File: src/rtl/serial_sub.sv
`default_nettype none
// ============================================================================
// Module   : serial_sub
// Purpose  : Bit-serial unsigned subtractor. Computes d = (a - b) mod 2^WIDTH
//            one bit per clock, LSB first, using a full subtractor built from
//            two half subtractors. A request takes WIDTH+2 cycles start to
//            start: one load edge, WIDTH RUN edges, one DONE edge.
// Revision : 1.0 - initial release
// ----------------------------------------------------------------------------
// Ports
//   clk      in   rising-edge clock
//   rst_n    in   asynchronous active-low reset
//   start_i  in   request pulse, only honoured in IDLE
//   a_i      in   WIDTH-bit minuend, captured on the accepted start edge
//   b_i      in   WIDTH-bit subtrahend, captured on the accepted start edge
//   busy_o   out  high while an operation is in RUN or DONE
//   done_o   out  one-cycle pulse, d_o/bout_o are valid
//   d_o      out  WIDTH-bit difference, held until the next accepted start
//   bout_o   out  final borrow (1 iff a < b unsigned)
//   ovf_o    out  signed overflow flag (only with SERIAL_SUB_OVF_EN)
// ----------------------------------------------------------------------------
// Configuration macro
//   SERIAL_SUB_OVF_EN : when defined, adds ovf_o and the operand-MSB capture
//                       flops that feed it.
// ============================================================================
module serial_sub #(
  parameter int WIDTH = 8
) (
  input  logic             clk,
  input  logic             rst_n,
  input  logic             start_i,
  input  logic [WIDTH-1:0] a_i,
  input  logic [WIDTH-1:0] b_i,
  output logic             busy_o,
  output logic             done_o,
  output logic [WIDTH-1:0] d_o,
  output logic             bout_o
`ifdef SERIAL_SUB_OVF_EN
  ,
  output logic             ovf_o
`endif
);

  // Counter must be able to index WIDTH RUN edges (0..WIDTH-1).
  localparam int CNT_W = $clog2(WIDTH + 1);
  localparam logic [CNT_W-1:0] LAST_BIT = CNT_W'(WIDTH - 1);

  typedef enum logic [1:0] {
    S_IDLE = 2'd0,
    S_RUN  = 2'd1,
    S_DONE = 2'd2
  } state_t;

  state_t           state_q, state_d;
  logic [WIDTH-1:0] a_sh_q, a_sh_d;
  logic [WIDTH-1:0] b_sh_q, b_sh_d;
  logic [WIDTH-1:0] res_q, res_d;
  logic             br_q, br_d;
  logic [CNT_W-1:0] cnt_q, cnt_d;
  logic             busy_q, busy_d;
  logic             done_q, done_d;
  logic [WIDTH-1:0] d_q, d_d;
  logic             bout_q, bout_d;

  // Full subtractor as two cascaded half subtractors.
  logic hs1_diff, hs1_borrow;
  logic fs_diff, hs2_borrow, br_next;
  logic [WIDTH-1:0] res_full;

  assign hs1_diff   = a_sh_q[0] ^ b_sh_q[0];
  assign hs1_borrow = ~a_sh_q[0] & b_sh_q[0];
  assign fs_diff    = hs1_diff ^ br_q;
  assign hs2_borrow = ~hs1_diff & br_q;
  assign br_next    = hs1_borrow | hs2_borrow;

  // Result register with the current diff bit shifted in at the MSB; on the
  // final RUN edge this is the complete difference.
  assign res_full = WIDTH'({fs_diff, res_q} >> 1);

`ifdef SERIAL_SUB_OVF_EN
  // The operand registers shift away their MSBs, so keep copies for ovf.
  logic a_msb_q, a_msb_d;
  logic b_msb_q, b_msb_d;
  logic ovf_q, ovf_d;
`endif

  always_ff @(posedge clk or negedge rst_n) begin
    if (!rst_n) begin
      state_q <= S_IDLE;
      a_sh_q  <= '0;
      b_sh_q  <= '0;
      res_q   <= '0;
      br_q    <= 1'b0;
      cnt_q   <= '0;
      busy_q  <= 1'b0;
      done_q  <= 1'b0;
      d_q     <= '0;
      bout_q  <= 1'b0;
`ifdef SERIAL_SUB_OVF_EN
      a_msb_q <= 1'b0;
      b_msb_q <= 1'b0;
      ovf_q   <= 1'b0;
`endif
    end else begin
      state_q <= state_d;
      a_sh_q  <= a_sh_d;
      b_sh_q  <= b_sh_d;
      res_q   <= res_d;
      br_q    <= br_d;
      cnt_q   <= cnt_d;
      busy_q  <= busy_d;
      done_q  <= done_d;
      d_q     <= d_d;
      bout_q  <= bout_d;
`ifdef SERIAL_SUB_OVF_EN
      a_msb_q <= a_msb_d;
      b_msb_q <= b_msb_d;
      ovf_q   <= ovf_d;
`endif
    end
  end

  always_comb begin
    state_d = state_q;
    a_sh_d  = a_sh_q;
    b_sh_d  = b_sh_q;
    res_d   = res_q;
    br_d    = br_q;
    cnt_d   = cnt_q;
    busy_d  = busy_q;
    done_d  = done_q;
    d_d     = d_q;
    bout_d  = bout_q;
`ifdef SERIAL_SUB_OVF_EN
    a_msb_d = a_msb_q;
    b_msb_d = b_msb_q;
    ovf_d   = ovf_q;
`endif

    unique case (state_q)
      S_IDLE: begin
        if (start_i) begin
          a_sh_d  = a_i;
          b_sh_d  = b_i;
          br_d    = 1'b0;
          cnt_d   = '0;
          busy_d  = 1'b1;
          state_d = S_RUN;
`ifdef SERIAL_SUB_OVF_EN
          a_msb_d = a_i[WIDTH-1];
          b_msb_d = b_i[WIDTH-1];
`endif
        end
      end

      S_RUN: begin
        res_d  = res_full;
        a_sh_d = a_sh_q >> 1;
        b_sh_d = b_sh_q >> 1;
        br_d   = br_next;
        cnt_d  = cnt_q + 1'b1;
        if (cnt_q == LAST_BIT) begin
          state_d = S_DONE;
          d_d     = res_full;
          bout_d  = br_next;
          done_d  = 1'b1;
`ifdef SERIAL_SUB_OVF_EN
          // fs_diff is the result MSB on this edge.
          ovf_d = (a_msb_q != b_msb_q) && (fs_diff != a_msb_q);
`endif
        end
      end

      S_DONE: begin
        done_d  = 1'b0;
        busy_d  = 1'b0;
        state_d = S_IDLE;
      end

      default: begin
        state_d = S_IDLE;
      end
    endcase
  end

  assign busy_o = busy_q;
  assign done_o = done_q;
  assign d_o    = d_q;
  assign bout_o = bout_q;
`ifdef SERIAL_SUB_OVF_EN
  assign ovf_o  = ovf_q;
`endif

endmodule

`default_nettype wire

File: config.mk
export PLATFORM = ihp-sg13g2
export DESIGN_NAME = serial_sub
export DESIGN_NICKNAME = d
export VERILOG_FILES = /design/src/rtl/serial_sub.sv
export SDC_FILE = /design/constraint.sdc
export NUM_CORES = 1
export LEC_CHECK = 0
export BUFFER_PORTS_ARGS = -buffer_cell sg13g2_buf_2
export CAP_MARGIN = 20
export CORE_MARGIN = 22
export CORE_UTILIZATION = 25
export CTS_CLUSTER_SIZE = 7
export DETAILED_ROUTE_END_ITERATION = 10
export SETUP_SLACK_MARGIN = 0.05
export SYNTH_ARGS = -nofsm -noshare
export SYNTH_HDL_FRONTEND = slang
export SYNTH_SLANG_ARGS = --single-unit
File: constraint.sdc
create_clock -name clk -period 0.8 [get_ports clk]
set_input_delay 0.04 -clock clk [delete_from_list [all_inputs] [get_ports clk]]
set_output_delay 0.04 -clock clk [all_outputs]
set_load 0.01 [all_outputs]
Word-level counts from Yosys, hierarchy flattened

Index checks and enable logic that the tools add are counted.

$add $sub $neg: 1
Reduce and logical (&&, ||, !) cells: 9
Bitwise gates (word level): 7
Multiplexer cells: 15
Equal/unequal tests: 5

Operators by type and width:

| kind                                                 | number |
|---|---|
| case mux 8 bit (2 select lines)                      | 2 |
| 2-to-1 mux 8 bit                                     | 2 |
| AND reduction 2 bit                                  | 5 |
| case mux 4 bit (2 select lines)                      | 1 |
| case mux 1 bit (2 select lines)                      | 3 |
| nonzero test 2 bit                                   | 3 |
| adder 4 x 1 -> 4 bit (second input constant)         | 1 |
| equality test 4 x 3 -> 1 bit (second input constant) | 1 |
| 2-to-1 mux 2 bit                                     | 2 |
| 2-to-1 mux 4 bit                                     | 1 |
| inequality test 2 bit (second input constant)        | 2 |
| case mux 2 bit (2 select lines)                      | 1 |
| 2-to-1 mux 1 bit                                     | 3 |
| AND 1 bit                                            | 2 |
| equality test 2 x 1 -> 1 bit (second input constant) | 1 |
| equality test 2 bit (second input constant)          | 1 |
| zero test 2 bit                                      | 1 |
| inverter 1 bit                                       | 2 |
| bitwise XOR 1 bit                                    | 2 |
| bitwise OR 1 bit                                     | 1 |

Input port bits: 19
Output and inout port bits: 11
Bits in registers: 42

Longest topological paths before layout

Gate-level depths: netlist of the first run.

Depth after elaboration: 5
Depth in mapped cells: 6

Least setup slack after synthesis of the first run

OpenSTA, ideal clock, no wires.

Path type: register to register
Start: register cnt_q[0]
End: register bout_q (netlist: bout_o)
Arrival time: 0.798 ns
Required time: 0.678 ns
Path buffers: 1
Path slack: -0.120 ns
Cell stages (with the launch flop): 6
Setup time: 0.122 ns
Path through: dfrbpq_1 -> nand3_1 -> nor3_2 -> and2_2 -> buf_8 -> mux2_1

Word-level cells in the longest chain between the ends: 2

Ends and longest elaborated chain:

| item                          | line | text |
|---|---|---|
| from (decl)                   | 59   | `logic [CNT_W-1:0] cnt_q, cnt_d;` |
| from (signal assigned)        | 110  | `cnt_q <= cnt_d;` |
| equality test 4 x 3 -> 1 bit  | 162  | `if (cnt_q == LAST_BIT) begin` |
| AND reduction 2 bit (no line) | --   |  |
| to (signal assigned)          | 114  | `bout_q <= bout_d;` |
| to (decl)                     | 63   | `logic bout_q, bout_d;` |

No other way between the ends.
A chain may end at the register's enable or synchronous reset.

Worst setup path in the final report of the first run

Start: register cnt_q[0]
End: register d_q[6] (netlist: d_o[6])

Word-level cells in the longest chain between the ends: 2

Ends and longest elaborated chain:

| item                          | line | text |
|---|---|---|
| equality test 4 x 3 -> 1 bit  | 162  |  |
| AND reduction 2 bit (no line) | --   |  |
| to (signal assigned)          | 97   | `d_q <= '0;` |
| to (signal assigned)          | 113  | `d_q <= d_d;` |
| to (decl)                     | 62   | `logic [WIDTH-1:0] d_q, d_d;` |

No other way between the ends.

==> results of run 1 <==
-- synth_stat cells (2+ instances only) --
library cell and instances:
sg13g2_mux2_1 44, sg13g2_dfrbpq_1 41, sg13g2_o21ai_1 9, sg13g2_nand2_1 7
sg13g2_inv_1 4, sg13g2_nor2_1 4, sg13g2_a22oi_1 3, sg13g2_buf_2 3
sg13g2_a21oi_1 2, sg13g2_buf_4 2, sg13g2_nand2b_1 2, sg13g2_nand3_1 2
sg13g2_xnor2_1 2
-- registers in the layout, summed over array words and instances, names as in the netlist --
signal	cells
busy_o	1
cnt_q	4
a_sh_q	8
res_q	7
b_sh_q	8
br_q	1
done_o	1
d_o	8
bout_o	1
state_q	2
-- metrics by stage --
stage | setup WS (ns) | area [sq um] | TNS (ns) | total power, uW | instances
2_1_floorplan | -0.108 | 3300 | -1.35 | 5780 | 132
3_3_place_gp | -0.0794 | 3760 | -1.14 | 6420 | 186
3_5_place_dp | -0.144 | 3760 | -2.13 | 6480 | 186
4_1_cts | -0.133 | 4020 | -2.14 | 7500 | 205
5_1_grt | -0.181 | 4060 | -2.81 | 7880 | 206
6_report | -0.127 | 4060 | -1.39 | 7490 | 206
-- where the power goes --
part	internal, uW	switching (uW)
sequential	4030	342
combinational	1420	787
clock	439	462
total	5900	1590
-- timing repair --
action                                 4_1_cts  5_1_grt
setup endpoints to repair                   37       37
endpoints found under the hold margin        1        0
gates resized for setup                      7        7
setup buffers                                2        1
pin swaps                                    3        1
hold buffers                                 1        0
-- routing by layer --
layer	part of all wire, %	GRT usage (%)	routed length, um	vias to the layer above
Metal1	-	-	-	637
Metal2	56	8.11	3020	467
Metal3	43	4.95	2360	8
Metal4	1.1	0	60	0
Metal5	0	0	0	-
-- area by class of cell --
cell class	instances	area, sq um
clock buffers	9	131
inverters	5	30.8
multi-input cells	80	1160
clock inverters	7	38.1
flip-flops and latches	41	2020
fillers	855	8840
repair buffers	64	686
-- critical path, cell delays in order, from the launching register on --
cell and delay (ns):
sg13g2_dfrbpq_2 0.19, sg13g2_nand3_1 0.12, sg13g2_nor3_2 0.10, sg13g2_and2_2 0.15, sg13g2_buf_8 0.09, sg13g2_mux2_1 0.15
-- worst min-delay path by stage --
stage / startpoint / endpoint / slack, ns / depth (start not counted)
floorplan: rst_n / a_sh_q[0] / 0.14 / 0
global placement: a_i[7] / a_sh_q[7] / 0.22 / 3
detailed placement: a_i[7] / a_sh_q[7] / 0.22 / 3
CTS: start_i / a_sh_q[7] / 0.04 / 3
global route: start_i / busy_o / 0.03 / 3
finish: start_i / a_sh_q[7] / 0.04 / 3
-- kinds of logic after synthesis --
group                  Yosys count  synth area share, %
AO/OA/AOI/OAI                   15                 4.45
XOR/XNOR                         3                 1.34
buffers and inverters           11                 3.34
AND/OR/NAND/NOR                 18                 4.68
multiplexers                    44                 24.5
flip-flops                      41                 61.7
==> metrics list, run 1 <==
- Diodes inserted: 0
* Number of unique standard cell types used by synthesis: 20
* Final slew viol count: 0
- Max-fanout violation count: 0
- Of the post-synthesis cell area, the dominant cell type holds 61.7%.
* Total via count after detailed routing: 1,112
* Final Util: 31.5%
- After detailed routing, the number of vias per cell comes to 5.40.
- Final WS setup: -0.127 ns
- CTS tree: done
* Headroom to the max-slew limit: 90.6%
* Unrepaired setup endpoints after global routing: yes
- Port buffering added 29 buffers.
- The floorplan has 30 rows.
* Part of the Yosys area used for sequential elements: 61.7%
* Worst hold slack across all endpoints: 0.0433 ns
* Gp weighted congestion: 0.466
* TritonCTS buffer count: 9
- In this run, the number of DRC markers left after iteration 0 of detailed routing was 26.
- Setup crit end kind: flop
- Clk slew on worst S/H paths: 0.04 ns
- Skew-Pair Late Insertion Delay: 0.22 ns
- Primary FF master, synth: sg13g2_dfrbpq_1
- Total number of clock tree sinks: 41
* Final Hold Fails: 0
- DIE WIDTH: 158 um
- The number of nets in the synthesized netlist is 151.
- Critical setup path kind: reg2reg
- Via count of the first global-routing pass: 1,275
- The H-tree was split into 3 levels.
* Data arrival time of the critical path: 1.03 ns
* Total of flip-flops plus latches after synthesis: 41
- Global-route usage over all layers: 3.17%
* Layout Skew: 0.00359 ns
* Maximum number of pins on one net before global-route repair: 9
* Critical R2R Capture: d_o[6]
- R2R Setup Slk: -0.13 ns
- A synthesized cell averages 24.7 sq um.
* Tcrit/Tclk final: 116%
* Wire length per cell after detailed routing: 26.4 um
* Startpoint of the most critical register-to-register path: cnt_q[0]
- In this run the worst path has a maximum fanout of 8.
* Initial core utilization: 25.2%
* Overflow left after global routing: 0
- Setup violations remaining at the end of the flow were counted as 24.
- In this run the worst setup path terminates at d_o[6].
* Highest ir drop seen on vdd: 17.4 mV
* Clock tree root buffer cell: sg13g2_buf_4
* DRC violation count after routing: 0
- Dividing total power by cell area gives a power density of 1840 nW/um^2.
- Counting along the longest clock path gives a buffer depth of 2.
* Floorplan die area: 25,000 sq um
- Counting I/O delays and the setup requirement, the final critical path takes 0.927 ns.
* Worst reg-to-reg path cell count: 5
- Wire length after detailed routing: 5440 um
* Cell type with the largest total area after synthesis: sg13g2_dfrbpq_1
- The design received a total of 0 well taps at floorplan.
* Layout net count: 220
* Status: finished, violations left
- Critical path data required time: 0.91 ns
- The first global-routing pass estimated 8320 um of wire.
* Synth Instances: 132
- MaxCap Viol Count: 0
- In this run the cell area of the synthesized design comes to 3260 sq um.
- The first detailed-routing pass took 2 iterations.
* Commonest cells after routing, fill and taps aside: sg13g2_mux2_1 (44), sg13g2_dfrbpq_1 (36), sg13g2_buf_2 (33)
- The checks that failed: setup timing.
- The die is 158 um tall.
- Main area contributors after synthesis: sg13g2_dfrbpq_1 (62%), sg13g2_mux2_1 (25%), sg13g2_o21ai_1 (2.5%), sg13g2_nand2_1 (1.6%), sg13g2_a22oi_1 (1.0%)
- Once detail routing completed, the nets flagged for antenna violations numbered 0.
* Slew at the pin closest to its max-slew limit: 0.235 ns
* Most common cell after layout, fill and taps aside: sg13g2_mux2_1
* Layout overhead on the synthesized area: 24.8%
- The worst setup path is launched from a flop.
- Warning count from the yosys run: 1
* Area of the placeable core: 12,900 sq um
- Static leakage: 0.574 uW
- The number of antenna violations at the first check in global routing was 0.
* Hold Path Class: in2reg
* Worst setup path startpoint: cnt_q[0]
- Timing would allow up to 1080 MHz.
* Boundary Pins: 30
- Ratio of cells with drive above 1 in the final layout: 31.1%
- HPWL after detailed placement: 4200 um
No activity file was read; power rests on OpenSTA's default activity.
==> run 2: changes to the inputs <==
Settings changed: CORE_MARGIN 22 to 20, REMOVE_ABC_BUFFERS set to 1.
==> metrics list, run 2 (synthesized netlist as in run 1, its figures left out) <==
* Highest ir drop seen on vdd: 13.4 mV (-23%)
- The final worst hold slack came to 0.0468 ns (+0.00351 ns).
* Gp weighted congestion: 0.492 (+5.6%)
* Filler cell count in the final layout: 826 (-3.4%)
- Final Instance Count excl. Fillers: 208 (+0.97%)
* CTS tree: done
- The number of nets with antenna violations after routing came to 0 (unchanged).
- The maximum number of pins on one net before global-route repair is 9 (unchanged).
- Number of antenna violations at the first check in global routing: 0 (unchanged)
* Die outline height: 154 um (-2.5%)
* Hold Path Class: in2async
- Final slew viol count: 0 (unchanged)
- The area of the placeable core is 12,500 sq um (-3.3%).
- The worst clock skew is 0.00353 ns (-0.0000589 ns).
* Count of standard-cell rows: 29 (-3.3%)
- Clk slew on worst S/H paths: 0.04 ns (about the same)
- Routed wire length on Metal3: 2430 um (+3.1%)
- Unrepaired setup endpoints after global routing: yes
- The combined global-route utilization of all metal layers was 3.22% (+0.054 points).
- Boundary Pins: 30 (unchanged)
- Compared with the post-synthesis result, the final layout area differs by 22.7%.
- Final-layout setup total negative slack: -2.54 ns (-1.15 ns)
- The reported leakage power is 0.550 uW (-4.3%).
- The flow ran to the end, but the final reports show violations.
- The number of global-route vias before repair is 1,319 (+3.5%).
* Top layer reached by signal wires: Metal4
- The checks that failed: setup timing.
* Most common cell after layout, fill and taps aside: sg13g2_mux2_1
* DR iter-0 viols: 54 (+110%)
- R2R Setup Slk: -0.11 ns (+0.02 ns)
- Slew at the pin closest to its max-slew limit: 0.215 ns (-0.0199 ns)
- Wire length per cell after detailed routing: 24.8 um (-6.1%)
- The maximum operating frequency is 1100 MHz (+1.9%).
- In this run the clock root is driven by a sg13g2_buf_4.
- Overflow left after global routing: 0 (unchanged)
* Clock tree buffer depth: 2 (unchanged)
* MaxCap Viol Count: 0 (unchanged)
- Wire length after detailed routing: 5150 um (-5.2%)
* HPWL after detailed placement: 3970 um (-5.5%)
* Worst reg-to-reg path cell count: 5 (unchanged)
- Number of buffer cells added on primary ports: 29 (unchanged)
- The final net count is 222 (+0.91%).
- The worst setup path is captured at a flop.
- The register cell area after layout was 2010 sq um (-0.36%).
* Power Density: 1830 nW/um^2 (-0.57%)
- Floorplan die area: 23,800 sq um (-5.0%)
- The startpoint identified for the worst register-to-register timing path is cnt_q[1].
- The total count of hold-check failures in the final report came to 0 (unchanged).
* Routed length on Metal4: 31 um (-48%)
- The number of max-fanout violations in the final report is 0 (unchanged).
* TritonCTS buffer count: 9 (unchanged)
* Tapcells: 0 (unchanged)
* DRC violation count after routing: 0 (unchanged)
- Total via count after detailed routing: 1,144 (+2.9%)
* DP Cell Count: 189 (+1.6%)
* Critical Path Source Type: flop
- Tcrit/Tclk final: 114% (-2.1 points)
- The final period demand of the worst path was 0.910 ns (-0.0171 ns).
- The clock latency of the later-clocked register in the worst-skew pair was 0.22 ns (about the same).
- The maximum fanout count along the critical path is 8 (unchanged).
* DIE WIDTH: 154 um (-2.5%)
- Total number of clock tree sinks: 41 (unchanged)
- Commonest cells after routing, fill and taps aside: sg13g2_mux2_1 (44), sg13g2_dfrbpq_1 (40), sg13g2_buf_2 (33)
- Critical R2R Capture: d_o[0]
- Multi-input gate area in the final layout: 1140 sq um (-1.6%)
- The antenna diode instance count came to 0 (unchanged).
* Routed Metal2 length: 2690 um (-11%)
- Critical path data required time: 0.91 ns (about the same)
* Global-route wire length before repair: 8220 um (-1.2%)
* Final setup violation count: 33 (+38%)
- The worst setup path is of the reg2reg kind.
- Data arrival time of the critical path: 1.02 ns (about the same)
* Number of optimization iterations in the first detailed-route pass: 3 (+1)
- The number of levels the H-tree was split into was 3 (unchanged).
* Final WS setup: -0.110 ns (+0.0171 ns)
* Via-per-instance ratio: 5.50 (+1.9%)
- The initial cell density of the core was 26.1% (+0.87 points).
- The share of post-route cells with drive strength above 1 is 26.4% (-4.6 points).
- Headroom to the max-slew limit: 91.4% (+0.79 points)
==> run 2: cell types whose count changed in the layout (fill, tap and decap cells not counted), sizes merged <==
| cell | delta |
|---|---|
| buf | +2 |
==> run 2: stage by stage <==
stage                     power, uW  instance area (sq um)  utilization (%)  worst slack [ns]
final                          7320                   4000             32.1            -0.110
after global routing           7740                   4000             32.1            -0.174
after CTS                      7420                   3990             32.0            -0.119
after detailed placement       6410                   3750             30.1            -0.118
after global placement         6360                   3750             30.1            -0.102
after floorplan                5650                   3180                -            -0.526
==> run 2: where the power goes <==
part,total [uW],internal (uW),switching (uW)
combinational,2100,1330,769
sequential,4330,4020,318
clock,889,439,450
==> run 2: area by class of cell <==
| type | count | share of cell area [%] |
|---|---|---|
| clock inverters | 7 | 0.953 |
| inverters | 5 | 0.772 |
| flip-flops and latches | 41 | 50.3 |
| multi-input cells | 80 | 28.6 |
| repair buffers | 66 | 16.1 |
| clock buffers | 9 | 3.27 |
==> run 2: timing repair <==
item                                   4_1_cts  5_1_grt
pin swaps                                    1        1
resized for setup                            6        2
endpoints found under the hold margin        1        0
setup buffers                                2        0
setup endpoints to repair                   38       39
hold buffers                                 1        0
==> run 2: layer usage <==
metal	vias up	track usage, %
Metal1	646	-
Metal5	-	0
Metal4	0	0
Metal2	490	7.40
Metal3	8	5.68
==> run 2: worst max-delay path, stage by stage (launching register included) <==
cell             delay [ns]
sg13g2_dfrbpq_1        0.19
sg13g2_nand3_1         0.12
sg13g2_nor3_2          0.10
sg13g2_and2_2          0.14
sg13g2_buf_8           0.09
sg13g2_mux2_1          0.16
==> run 2: worst max path at each step <==
| stage | slack (ns) | endpoint | from | cells after the start |
|---|---|---|---|---|
| 2_1_floorplan | -0.53 | a_sh_q[0] | state_q[0] | 2 |
| 3_3_place_gp | -0.10 | cnt_q[1] | state_q[1] | 5 |
| 3_5_place_dp | -0.12 | d_o[3] | cnt_q[2] | 5 |
| 4_1_cts | -0.12 | d_o[0] | cnt_q[1] | 5 |
| 5_1_grt | -0.17 | d_o[5] | cnt_q[1] | 5 |
| 6_report | -0.11 | d_o[0] | cnt_q[1] | 5 |
==> run 3: changes to the inputs <==
Clock period 0.8 ns to 0.9 ns, I/O delays scaled along.
==> metrics list, run 3 (synthesized netlist as in run 1, its figures left out) <==
- The flow ran to the end, and the final reports show no timing, DRC or antenna violations.
- The final period demand of the worst path is 0.896 ns (-0.0137 ns).
* Data arrival time of the critical path: 1.01 ns (about the same)
* Diodes inserted: 0 (unchanged)
* Critical path data required time: 1.01 ns (+0.10 ns)
- The utilization of the core after routing came to 32.4% (+0.39 points).
- The die outline height is 154 um (unchanged).
* Total number of clock tree sinks: 41 (unchanged)
- The maximum number of buffers from clock root to sink was 2 (unchanged).
- The ratio of final minimum period to clock period is 99.6% (-14 points).
- Final Hold Fails: 0 (unchanged)
* Global-route wire length before repair: 7870 um (-4.2%)
* Hold Path Class: in2reg
- The maximum number of pins on one net before global-route repair came to 9 (unchanged).
- The number of buffers added by the clock tree synthesis step came to 9 (unchanged).
- Ratio of cells with drive above 1 in the final layout: 28.8% (+2.4 points)
- The area of the placeable core came to 12,500 sq um (unchanged).
- F_max: 1120 MHz (+1.5%)
* Number of buffer cells added on primary ports: 29 (unchanged)
* Overflow left after global routing: 0 (unchanged)
- Final Instance Count excl. Fillers: 208 (unchanged)
* Total via count after detailed routing: 1,103 (-3.6%)
* Static leakage: 0.549 uW (-0.16%)
- The average detailed-routed wire length per instance was 24.7 um (-0.45%).
- Filler cell count in the final layout: 819 (-0.85%)
- Wire length after detailed routing: 5130 um (-0.45%)
- The number of levels the H-tree was split into was 3 (unchanged).
- Final slew viol count: 0 (unchanged)
- The library cells used most frequently in the layout, excluding fill and tap cells, are sg13g2_mux2_1 (44), sg13g2_dfrbpq_1 (38), sg13g2_buf_2 (35).
* Skew-Pair Late Insertion Delay: 0.23 ns (about the same)
* DR iter-0 viols: 31 (-43%)
* Layout Skew: 0.00334 ns (-0.000191 ns)
- Clock tree root buffer cell: sg13g2_buf_4
- The DRC violations left was 0 (unchanged).
* Most common cell after layout, fill and taps aside: sg13g2_mux2_1
* Layout net count: 222 (unchanged)
- Clk slew on worst S/H paths: 0.04 ns (about the same)
* Critical path peak fanout: 8 (unchanged)
* Global-route usage over all layers: 3.11% (-0.11 points)
* Critical Path Source Type: flop
- The register cell area after layout came to 2010 sq um (+0.18%).
* Number of routed nets with antenna violations: 0 (unchanged)
- The worst slew slack as a fraction of its limit is 91.6% (+0.16 points).
- The total power divided by cell area came to 1610 nW/um^2 (-12%).
- DP Cell Count: 179 (-5.3%)
* Critical setup path kind: reg2reg
- Max-fanout violation count: 0 (unchanged)
* Final setup violation count: 0 (-100%)
- The transition time at the pin with the least slew margin was 0.211 ns (-0.00410 ns).
- Multi-input gate area in the final layout: 1140 sq um (+0.16%)
* Tapcells: 0 (unchanged)
* Via-per-instance ratio: 5.30 (-3.6%)
- Unrepaired setup endpoints after global routing: yes
* Layout overhead on the synthesized area: 24.2%
* HPWL after detailed placement: 3840 um (-3.2%)
* Highest ir drop seen on vdd: 41.3 mV (+210%)
- The count of pins on the block boundary came to 30 (unchanged).
- The die outline area was 23,800 sq um (unchanged).
- Gp weighted congestion: 0.491 (-0.14%)
- Number of optimization iterations in the first detailed-route pass: 4 (+1)
* Count of standard-cell rows: 29 (unchanged)
- Setup crit end kind: flop
- The number of global-route vias before repair was 1,264 (-4.2%).
* CTS tree: done
* MaxCap Viol Count: 0 (unchanged)
- The chip width is 154 um (unchanged).
- Number of antenna violations at the first check in global routing: 0 (unchanged)
- The initial cell density of the core was 26.1% (unchanged).
==> run 3: power by group <==
part / switching (uW) / internal, uW
Combinational: 648 / 1200
Sequential: 288 / 3580
Clock: 409 / 390
Total: 1350 / 5160
==> run 3: worst max-delay path, cell delays in order, from the launching register on <==
cell             delay [ns]
sg13g2_dfrbpq_2        0.22
sg13g2_inv_1           0.07
sg13g2_nor3_2          0.11
sg13g2_and2_2          0.14
sg13g2_buf_8           0.09
sg13g2_mux2_1          0.16
==> run 3: cell type report <==
type                       instances  area share, %
multi-input combinational         80           28.3
inverter                           5          0.717
clock inverter                     7          0.942
clock buffer                       9           3.23
sequential                        41           49.8
timing repair buffer              66           17.0
==> run 3: path summary, 6_finish.rpt <==
kind                            start         to  slack [ns]  cells past startpoint
setup / recovery           state_q[0]     d_o[2]       0.004                      5
setup reg to reg           state_q[0]     d_o[2]       0.004                      5
hold reg to reg             a_sh_q[7]  a_sh_q[7]        0.29                      2
max in group asynchronous       rst_n     d_o[0]        0.55                      2
hold / removal                start_i     busy_o        0.03                      3
min in group asynchronous       rst_n     d_o[3]        0.07                      1
==> run 3: per-stage QoR <==
| step | total power (uW) | TNS [ns] | area, sq um | hold WS [ns] | setup slack, ns |
|---|---|---|---|---|---|
| after floorplan | 5020 | -9.71 | 3180 | 0.142 | -0.426 |
| after global placement | 5630 | -0.243 | 3740 | 0.231 | -0.0338 |
| after detailed placement | 5660 | -0.305 | 3740 | 0.232 | -0.0431 |
| after CTS | 6570 | -0.0644 | 4000 | 0.0208 | -0.0161 |
| after global routing | 6840 | -0.480 | 4050 | 0.00722 | -0.0612 |
| final | 6510 | 0 | 4050 | 0.0336 | 0.00400 |
==> run 3: timing repair <==
| item | in CTS | in global routing |
|---|---|---|
| resized for setup | 6 | 2 |
| endpoints found under the hold margin | 1 | 0 |
| endpoints found under the setup margin | 25 | 27 |
| hold buffers | 1 | 0 |
| pin swaps | 2 | 2 |
| setup buffers | 7 | 5 |
==> run 3: layer usage <==
metal | wire length [um] | global-route usage [%]
Metal4 | 0 | 0
Metal2 | 2710 | 6.99
Metal3 | 2420 | 5.60
Metal5 | 0 | 0
